==> src/rtl/alu_arbiter.sv <==
// rtl/alu_arbiter.sv - round-robin arbiter sharing one external ALU between two requesters
// Latches the winner's operands, registers the ALU result, returns it under valid/ack.
module alu_arbiter #(
    parameter int WIDTH = 16,
    parameter int FW    = 3
) (
    input  logic             clk,
    input  logic             rst_n,
    input  logic             req0_valid,
    input  logic [WIDTH-1:0] req0_a,
    input  logic [WIDTH-1:0] req0_b,
    input  logic [FW-1:0]    req0_func,
    output logic             gnt0,
    output logic             rsp0_valid,
    input  logic             rsp0_ack,
    input  logic             req1_valid,
    input  logic [WIDTH-1:0] req1_a,
    input  logic [WIDTH-1:0] req1_b,
    input  logic [FW-1:0]    req1_func,
    output logic             gnt1,
    output logic             rsp1_valid,
    input  logic             rsp1_ack,
    output logic [WIDTH-1:0] rsp_data,
    output logic [WIDTH-1:0] alu_a,
    output logic [WIDTH-1:0] alu_b,
    output logic [FW-1:0]    alu_func,
    input  logic [WIDTH-1:0] alu_out,
    output logic             busy,
    output logic [15:0]      op_count
);

    typedef enum logic [1:0] {
        IDLE = 2'd0,
        EXEC = 2'd1,
        DONE = 2'd2
    } state_t;

    state_t           r_state;
    state_t           w_next;
    logic             r_owner;
    logic             r_last_gnt;
    logic [WIDTH-1:0] r_alu_a;
    logic [WIDTH-1:0] r_alu_b;
    logic [FW-1:0]    r_alu_func;
    logic [WIDTH-1:0] r_rsp_data;
    logic [15:0]      r_op_count;
    logic             w_gnt0;
    logic             w_gnt1;
    logic             w_ack;

    // Only the current owner's ack can close out DONE.
    assign w_ack = r_owner ? rsp1_ack : rsp0_ack;

    always_ff @(posedge clk or negedge rst_n) begin
        if (!rst_n) begin
            r_state <= IDLE;
        end else begin
            r_state <= w_next;
        end
    end

    always_comb begin
        w_next = r_state;
        w_gnt0 = 1'b0;
        w_gnt1 = 1'b0;
        case (r_state)
            IDLE: begin
                // On a tie the requester that did not win last time goes first.
                if (req0_valid && (!req1_valid || r_last_gnt)) begin
                    w_gnt0 = 1'b1;
                end else if (req1_valid) begin
                    w_gnt1 = 1'b1;
                end
                if (w_gnt0 || w_gnt1) begin
                    w_next = EXEC;
                end
            end
            EXEC: w_next = DONE;
            DONE: begin
                if (w_ack) begin
                    w_next = IDLE;
                end
            end
            default: w_next = IDLE;
        endcase
    end

    always_ff @(posedge clk or negedge rst_n) begin
        if (!rst_n) begin
            r_owner    <= 1'b0;
            r_last_gnt <= 1'b1;
            r_alu_a    <= '0;
            r_alu_b    <= '0;
            r_alu_func <= '0;
            r_rsp_data <= '0;
            r_op_count <= '0;
        end else begin
            if (w_gnt0 || w_gnt1) begin
                r_alu_a    <= w_gnt1 ? req1_a : req0_a;
                r_alu_b    <= w_gnt1 ? req1_b : req0_b;
                r_alu_func <= w_gnt1 ? req1_func : req0_func;
                r_owner    <= w_gnt1;
                r_last_gnt <= w_gnt1;
            end
            if (r_state == EXEC) begin
                r_rsp_data <= alu_out;
            end
            if (r_state == DONE && w_ack) begin
                r_op_count <= r_op_count + 16'd1;
            end
        end
    end

    assign gnt0       = w_gnt0;
    assign gnt1       = w_gnt1;
    assign rsp0_valid = (r_state == DONE) && !r_owner;
    assign rsp1_valid = (r_state == DONE) && r_owner;
    assign rsp_data   = r_rsp_data;
    assign alu_a      = r_alu_a;
    assign alu_b      = r_alu_b;
    assign alu_func   = r_alu_func;
    assign busy       = (r_state != IDLE);
    assign op_count   = r_op_count;

endmodule
==> config.mk <==
export PLATFORM = ihp-sg13g2
export DESIGN_NAME = alu_arbiter
export DESIGN_NICKNAME = d
export VERILOG_FILES = /design/src/rtl/alu_arbiter.sv
export SDC_FILE = /design/constraint.sdc
export NUM_CORES = 1
export LEC_CHECK = 0
export ABC_AREA = 1
export BUFFER_PORTS_ARGS = -buffer_cell sg13g2_buf_2
export CORE_UTILIZATION = 35
export CTS_BUF_LIST = sg13g2_buf_2
export CTS_CLUSTER_DIAMETER = 150
export CTS_CLUSTER_SIZE = 5
export DETAILED_ROUTE_END_ITERATION = 7
export SETUP_SLACK_MARGIN = 0.3
export SYNTH_ARGS = -nofsm -noshare
export SYNTH_HDL_FRONTEND = slang
export SYNTH_SLANG_ARGS = --single-unit
==> constraint.sdc <==
create_clock -name clk -period 1.45 [get_ports clk]
set_input_delay 0.0725 -clock clk [delete_from_list [all_inputs] [get_ports clk]]
set_output_delay 0.0725 -clock clk [all_outputs]
set_load 0.005 [all_outputs]
==> impl_results.md, run 1 <==
- IO Count: 164
- Data required, critical path: 1650 ps
- Endpoint, Worst Hold: op_count[2]
- Seq cells post-synth: 71
- Sink Count: 71
- Initial core utilization: 35.8%
- RSZ-0062 raised after global routing: yes
- Clk network pwr share: 9.6%
- Reg-to-Reg End: alu_a[7]
- Total wire length: 17300 um
- Setup violators final: 0
- Final Cell Area: 0.00965 mm^2
- Commonest non-fill, non-tap cell in the layout: buf_2
- Clock Path Buffers: 2
- HP Class: in -> reg
- Post-layout net count: 738
- Largest net degree at the start of global routing: 17
- Die Y: 162 um
- H-tree depth reported by CTS: 4
- Worst Max-Slew Pin Slew: 241 ps
- Int Pwr: 5.48 mW
- Max-Cap Viols: 0
- Sequential share of the synthesized area: 61.7%
- Setup CP Type: reg -> reg
- DRT iter0 DRCs: 165
- Most used cell, CP: buf_1
- GR Overflow Total: 0
- Pins over their slew limit: 0
- Critical path startpoint category: flip-flop
- Final Power: 7.31 mW
- Hold path cells: 5
- Yosys synthesis warning count: 1
- Failing checks: fanout limit
- VDD IR-drop max: 9800 uV
- Switch share: 25.1%
- Placed Area: 0.00726 mm^2
- GP Congestion: 0.578
- Worst Skew: 8.79 ps
- Hold Crit Start: rsp0_ack
- Root buf cell: buf_2
- Detailed Place HPWL: 11300 um
- Clock latency on the worst-skew pair: 330 ps
- P_sw: 1.83 mW
- First-pass GRT wire length: 24900 um
- Critical Path Max Stage Delay: 190 ps
- CTS clk-pin slew, worst paths: 70 ps
- Overall routing resource usage: 8.69%
- Antenna violations before repair: 0
- Die W: 162 um
- Crit Path Max Fanout: 3
- Setup tns final: 0 ps
- Arrival time at the worst endpoint: 1500 ps
- Routed wire per std cell: 26.5 um
- Layout area overhead: 71.2%
- Comb power frac: 35.2%
- Input/output buffers: 163
- Fmax: 772 MHz
- Pins over their fanout limit: 1
- # Taps: 0
- Reg power frac: 55.2%
- Largest delay share family, worst path: buffers and inverters
- Site Rows: 33
- Via count: 3379
- Die area: 0.0262 mm^2
- Pwr Density: 758 mW/mm^2
- Synthesized net count: 406
- Total core area: 0.0157 mm^2
- Final Core Density: 61.3%
- Final cell count without fillers: 653
- Placed Cells incl. Taps: 495
- Critical path, cell by cell: inv_2 > o21ai_1 > nand2_2 > buf_1 > buf_1 > buf_2 > buf_2 > buf_2 > buf_1 > buf_1 > buf_1 > buf_2 > o21ai_1
- Vias per cell: 5.17
- Post-Syn Instances: 314
- Final ANT Viol Nets: 0
- Layout cell share with drive strength beyond 1: 35.7%
- DRC Markers: 0
- Mapped Area: 0.00563 mm^2
- TritonCTS clock tree: built
- Worst setup margin: 154 ps
- Final period util: 89.4%
- Most frequent cells in the layout: 186 x buf_2, 96 x nand2_1, 89 x dlygate4sd3_1, 66 x dfrbpq_1, 50 x buf_1
- Status: complete, but fails checks
- Worst R2R Setup Slack: 150 ps
- Place WS: 201 ps
- First-pass iteration count of the detailed router: 4
- Setup crit end kind: flip-flop
- WHS: 181 ps
- Leakage: 469 nW
- Minimum clock period after layout: 1300 ps
- Rel. slew slack: 90.4%
- Final hold vios: 0
- Worst R2R Start: r_last_gnt
- CTS buffer count: 17
- Syn Area/Cell: 17.9 um^2
- Diode count: 0
- Buffers and inverters on the worst path: 10
- Cells on worst reg2reg path: 13
- Post-synthesis cell type count: 20
- Slowest cell on the critical path: dfrbpq_1
- Vias in the first global route: 3413
## layer usage
layer	track usage, %	wire length, um
Metal5	0	0
Metal4	0.658	921
Metal2	23.0	9380
Metal3	12.4	6990
## worst max-delay path by stage
stage / slack [ps] / end / from / cells after the start
floorplan: 300 / op_count[15] / op_count[0] / 8
global placement: 240 / op_count[15] / op_count[0] / 8
detailed placement: 200 / op_count[15] / op_count[1] / 8
CTS: 190 / gnt0 / r_last_gnt / 7
global route: 80 / alu_a[7] / r_state[0] / 14
finish: 150 / alu_a[7] / r_last_gnt / 13
## worst min-delay path, cell delays in order
cell and delay, ps:
buf_2 60, mux2_1 130, nand2_2 90, nor3_2 60, xor2_1 60
## logic make-up (layout without fill, tap and decap cells)
kind of cell	count (synthesis)	in the layout	synth area share, %
AO/OA/AOI/OAI	16	16	2.73
flip-flops	71	71	61.7
buffers and inverters	38	377	4.25
AND/OR/NAND/NOR	160	160	22.7
multiplexers	17	17	5.48
XOR/XNOR	12	12	3.09
## layout make-up
class                      count  area [um^2]
multi-input combinational    205         1970
inverter                      25          154
clock inverter                 9         49.0
clock buffer                  17          154
sequential                    71         3490
timing repair buffer         326         3830
fill                         804         6100
## synth_stat cells
cell | instances | share of area [%]
nand2_1 | 101 | 13
dfrbpq_1 | 71 | 62
nand3_1 | 34 | 5.5
inv_1 | 24 | 2.3
mux2_1 | 17 | 5.5
nor2_1 | 14 | 1.8
xnor2_1 | 10 | 2.6
buf_1 | 9 | 1.2
o21ai_1 | 9 | 1.4
a22oi_1 | 5 | 0.96
buf_2 | 4 | 0.64
nand2_2 | 3 | 0.58
nor3_1 | 3 | 0.48
a21oi_1 | 2 | 0.32
nor3_2 | 2 | 0.58
xor2_1 | 2 | 0.52
inv_2 | 1 | 0.13
nand4_1 | 1 | 0.19
nor2_2 | 1 | 0.19
nor4_2 | 1 | 0.39
## repair_timing
| action | 4_1_cts | 5_1_grt |
|---|---|---|
| endpoints found under the setup margin | 39 | 48 |
| hold buffers | 87 | 2 |
| setup buffers | 21 | 22 |
| gates resized for setup | 29 | 39 |
| endpoints found under the hold margin | 53 | 1 |
| pin swaps | 8 | 13 |
## sequential cells by signal, indices dropped and copies added (netlist names)
register and cells:
alu_a 16, alu_b 16, op_count 16, rsp_data 16
alu_func 3, r_state 2, r_last_gnt 1, r_owner 1
## power by group through the flow
stage,Sequential (mW),Clock [mW],Combinational (mW)
2_1_floorplan,4.04,0,0.846
3_3_place_gp,4.06,0,1.85
3_5_place_dp,4.07,0,1.88
4_1_cts,4.02,0.722,2.26
5_1_grt,4.08,0.806,2.80
6_report,4.04,0.703,2.57
(Power assumes the default switching activity.)
==> inputs of run 2 (changes only) <==
--- a/config.mk
+++ b/config.mk
@@ -6,7 +6,8 @@
 export NUM_CORES = 1
 export LEC_CHECK = 0
 export ABC_AREA = 1
-export BUFFER_PORTS_ARGS = -buffer_cell sg13g2_buf_2
+export BUFFER_PORTS_ARGS = -buffer_cell sg13g2_buf_4
+export CAP_MARGIN = 20
 export CORE_UTILIZATION = 35
 export CTS_BUF_LIST = sg13g2_buf_2
 export CTS_CLUSTER_DIAMETER = 150
==> run 2 against run 1 <==
Compared with the run above:
- die area unchanged
- power is 10% higher
- highest routed layer unchanged
- design area up 12%
- the flow still finishes with violations (fanout limit)
- sequential power up 1%
- flip-flop and latch count stayed put
==> impl_results.md, run 2 (same netlist as run 1, synthesis figures left out) <==
- Crit Path Max Fanout: 2 (was 3)
- Layout area overhead: 91.0% (was 71.2%)
- Root buf cell: buf_2 (unchanged)
- Vias per cell: 5.21 (was 5.17)
- WHS: 24.1 ps (was 181 ps)
- Cells on worst reg2reg path: 15 (was 13)
- Worst R2R Setup Slack: 190 ps (was 150 ps)
- Detailed Place HPWL: 11400 um (was 11300 um)
- Setup CP Type: reg -> reg (unchanged)
- Worst Max-Slew Pin Slew: 243 ps (was 241 ps)
- Via count: 3424 (was 3379)
- Site Rows: 33 (unchanged)
- # Taps: 0 (unchanged)
- Post-layout net count: 742 (was 738)
- Clock Path Buffers: 2 (unchanged)
- Sink Count: 71 (unchanged)
- Overall routing resource usage: 9.00% (was 8.69%)
- CTS clk-pin slew, worst paths: 70 ps (about the same)
- Final period util: 86.9% (was 89.4%)
- Largest net degree at the start of global routing: 17 (unchanged)
- Input/output buffers: 163 (unchanged)
- Final hold vios: 0 (unchanged)
- DRC Markers: 0 (unchanged)
- Max-Cap Viols: 0 (unchanged)
- IO Count: 164 (unchanged)
- Rel. slew slack: 90.3% (was 90.4%)
- Antenna violations before repair: 0 (unchanged)
- Layout cell share with drive strength beyond 1: 38.1% (was 35.7%)
- Setup tns final: 0 ps (unchanged)
- Status: complete, but fails checks (unchanged)
- # fillers: 718 (was 804)
- Routed wire per std cell: 27.6 um (was 26.5 um)
- Arrival time at the worst endpoint: 1470 ps (was 1500 ps)
- Setup violators final: 0 (unchanged)
- Setup crit end kind: flip-flop (unchanged)
- HP Class: in -> reg (unchanged)
- Die Y: 162 um (unchanged)
- Commonest non-fill, non-tap cell in the layout: buf_4 (was buf_2)
- Pins over their fanout limit: 1 (unchanged)
- Final ANT Viol Nets: 0 (unchanged)
- GP Congestion: 0.592 (was 0.578)
- Reg-to-Reg End: r_last_gnt (was alu_a[7])
- Pins over their slew limit: 0 (unchanged)
- Leakage: 434 nW (was 469 nW)
- CTS buffer count: 17 (unchanged)
- TritonCTS clock tree: built (unchanged)
- Initial core utilization: 35.8% (unchanged)
- Most frequent cells in the layout: 162 x buf_4, 88 x dlygate4sd3_1, 75 x nand2_1, 66 x dfrbpq_1, 56 x buf_1 (was 186 x buf_2, 96 x nand2_1, 89 x dlygate4sd3_1, 66 x dfrbpq_1, 50 x buf_1)
- Pwr Density: 747 mW/mm^2 (was 758 mW/mm^2)
- Total wire length: 18200 um (was 17300 um)
- Setup crit end: r_last_gnt (was alu_a[7])
- Worst R2R Start: r_last_gnt (unchanged)
- Fmax: 794 MHz (was 772 MHz)
- Vias in the first global route: 3457 (was 3413)
- Critical Path Source: r_last_gnt (unchanged)
- Minimum clock period after layout: 1260 ps (was 1300 ps)
- GR Overflow Total: 0 (unchanged)
- Clock latency on the worst-skew pair: 330 ps (about the same)
- Critical path startpoint category: flip-flop (unchanged)
- H-tree depth reported by CTS: 4 (unchanged)
- Total core area: 0.0157 mm^2 (unchanged)
- RSZ-0062 raised after global routing: yes (unchanged)
- Data required, critical path: 1660 ps (was 1650 ps)
- Diode count: 0 (unchanged)
- Worst Skew: 11.6 ps (was 8.79 ps)
- First-pass GRT wire length: 25700 um (was 24900 um)
- Failing checks: fanout limit (unchanged)
- First-pass iteration count of the detailed router: 4 (unchanged)
- VDD IR-drop max: 12700 uV (was 9800 uV)
- Die area: 0.0262 mm^2 (unchanged)
- Die W: 162 um (unchanged)
- DRT iter0 DRCs: 199 (was 165)
[run 2: cell types whose count changed in the layout (fill, tap and decap cells not counted), moves of 5 or more]
cell,delta
buf_2,-163
buf_4,+156
nand2_1,-21
nand2_2,+21
buf_1,+6
buf_16,+5
[run 2: per-stage QoR]
step	total power, mW	cells	utilization, %	setup slack, ps	instance area [um^2]
2_1_floorplan	4.89	314	-	299	5630
3_3_place_gp	6.31	496	51.7	226	8140
3_5_place_dp	6.34	496	51.7	142	8140
4_1_cts	7.40	635	64.0	181	10100
5_1_grt	8.45	657	68.3	73.3	10800
6_report	8.04	657	68.3	190	10800
[run 2: layout make-up]
type	instances	area (um^2)	share of cell area, %
multi-input cells	205	2040	18.9
clock buffers	17	154	1.43
inverters	25	142	1.31
flip-flops and latches	71	3490	32.4
clock inverters	9	49.0	0.455
repair buffers	330	4890	45.4
[run 2: repair_timing]
action | in CTS | in global routing
gates cloned | 0 | 0
endpoints found under the setup margin | 36 | 40
hold buffers | 88 | 0
setup buffers | 25 | 22
endpoints found under the hold margin | 58 | 0
pin swaps | 8 | 21
resized for setup | 24 | 74
[run 2: worst min-delay path by stage]
stage                     slack, ps       from    endpoint  depth (start not counted)
after floorplan                 170      rst_n    alu_a[0]                          0
after global placement          250  req0_a[6]    alu_a[6]                          3
after detailed placement        250  req1_a[7]    alu_a[7]                          3
after CTS                       0.3   rsp0_ack  r_state[1]                          3
after global routing             -2   rsp0_ack  r_state[1]                          3
final                            20   rsp0_ack  r_state[1]                          3
[run 2: layer usage]
layer,wire [um],vias to the layer above,GRT usage [%]
Metal4,557,0,0
Metal2,10200,1596,24.2
Metal3,7410,83,13.1
Metal1,-,1745,-
Metal5,0,-,0
[run 2: where the power goes]
part | internal, mW | total [mW] | switching [mW]
sequential | 3.75 | 4.08 | 0.327
clock | 0.247 | 0.707 | 0.461
combinational | 2.06 | 3.25 | 1.19
[run 2: critical path: stages, from the launching register on]
cell and delay, ps:
dfrbpq_1 200, inv_2 30, buf_1 60, buf_1 60
buf_1 60, buf_1 60, buf_1 70, buf_1 60
buf_1 60, buf_1 60, buf_1 70, buf_1 70
buf_1 70, buf_1 60, buf_1 60, o21ai_1 80
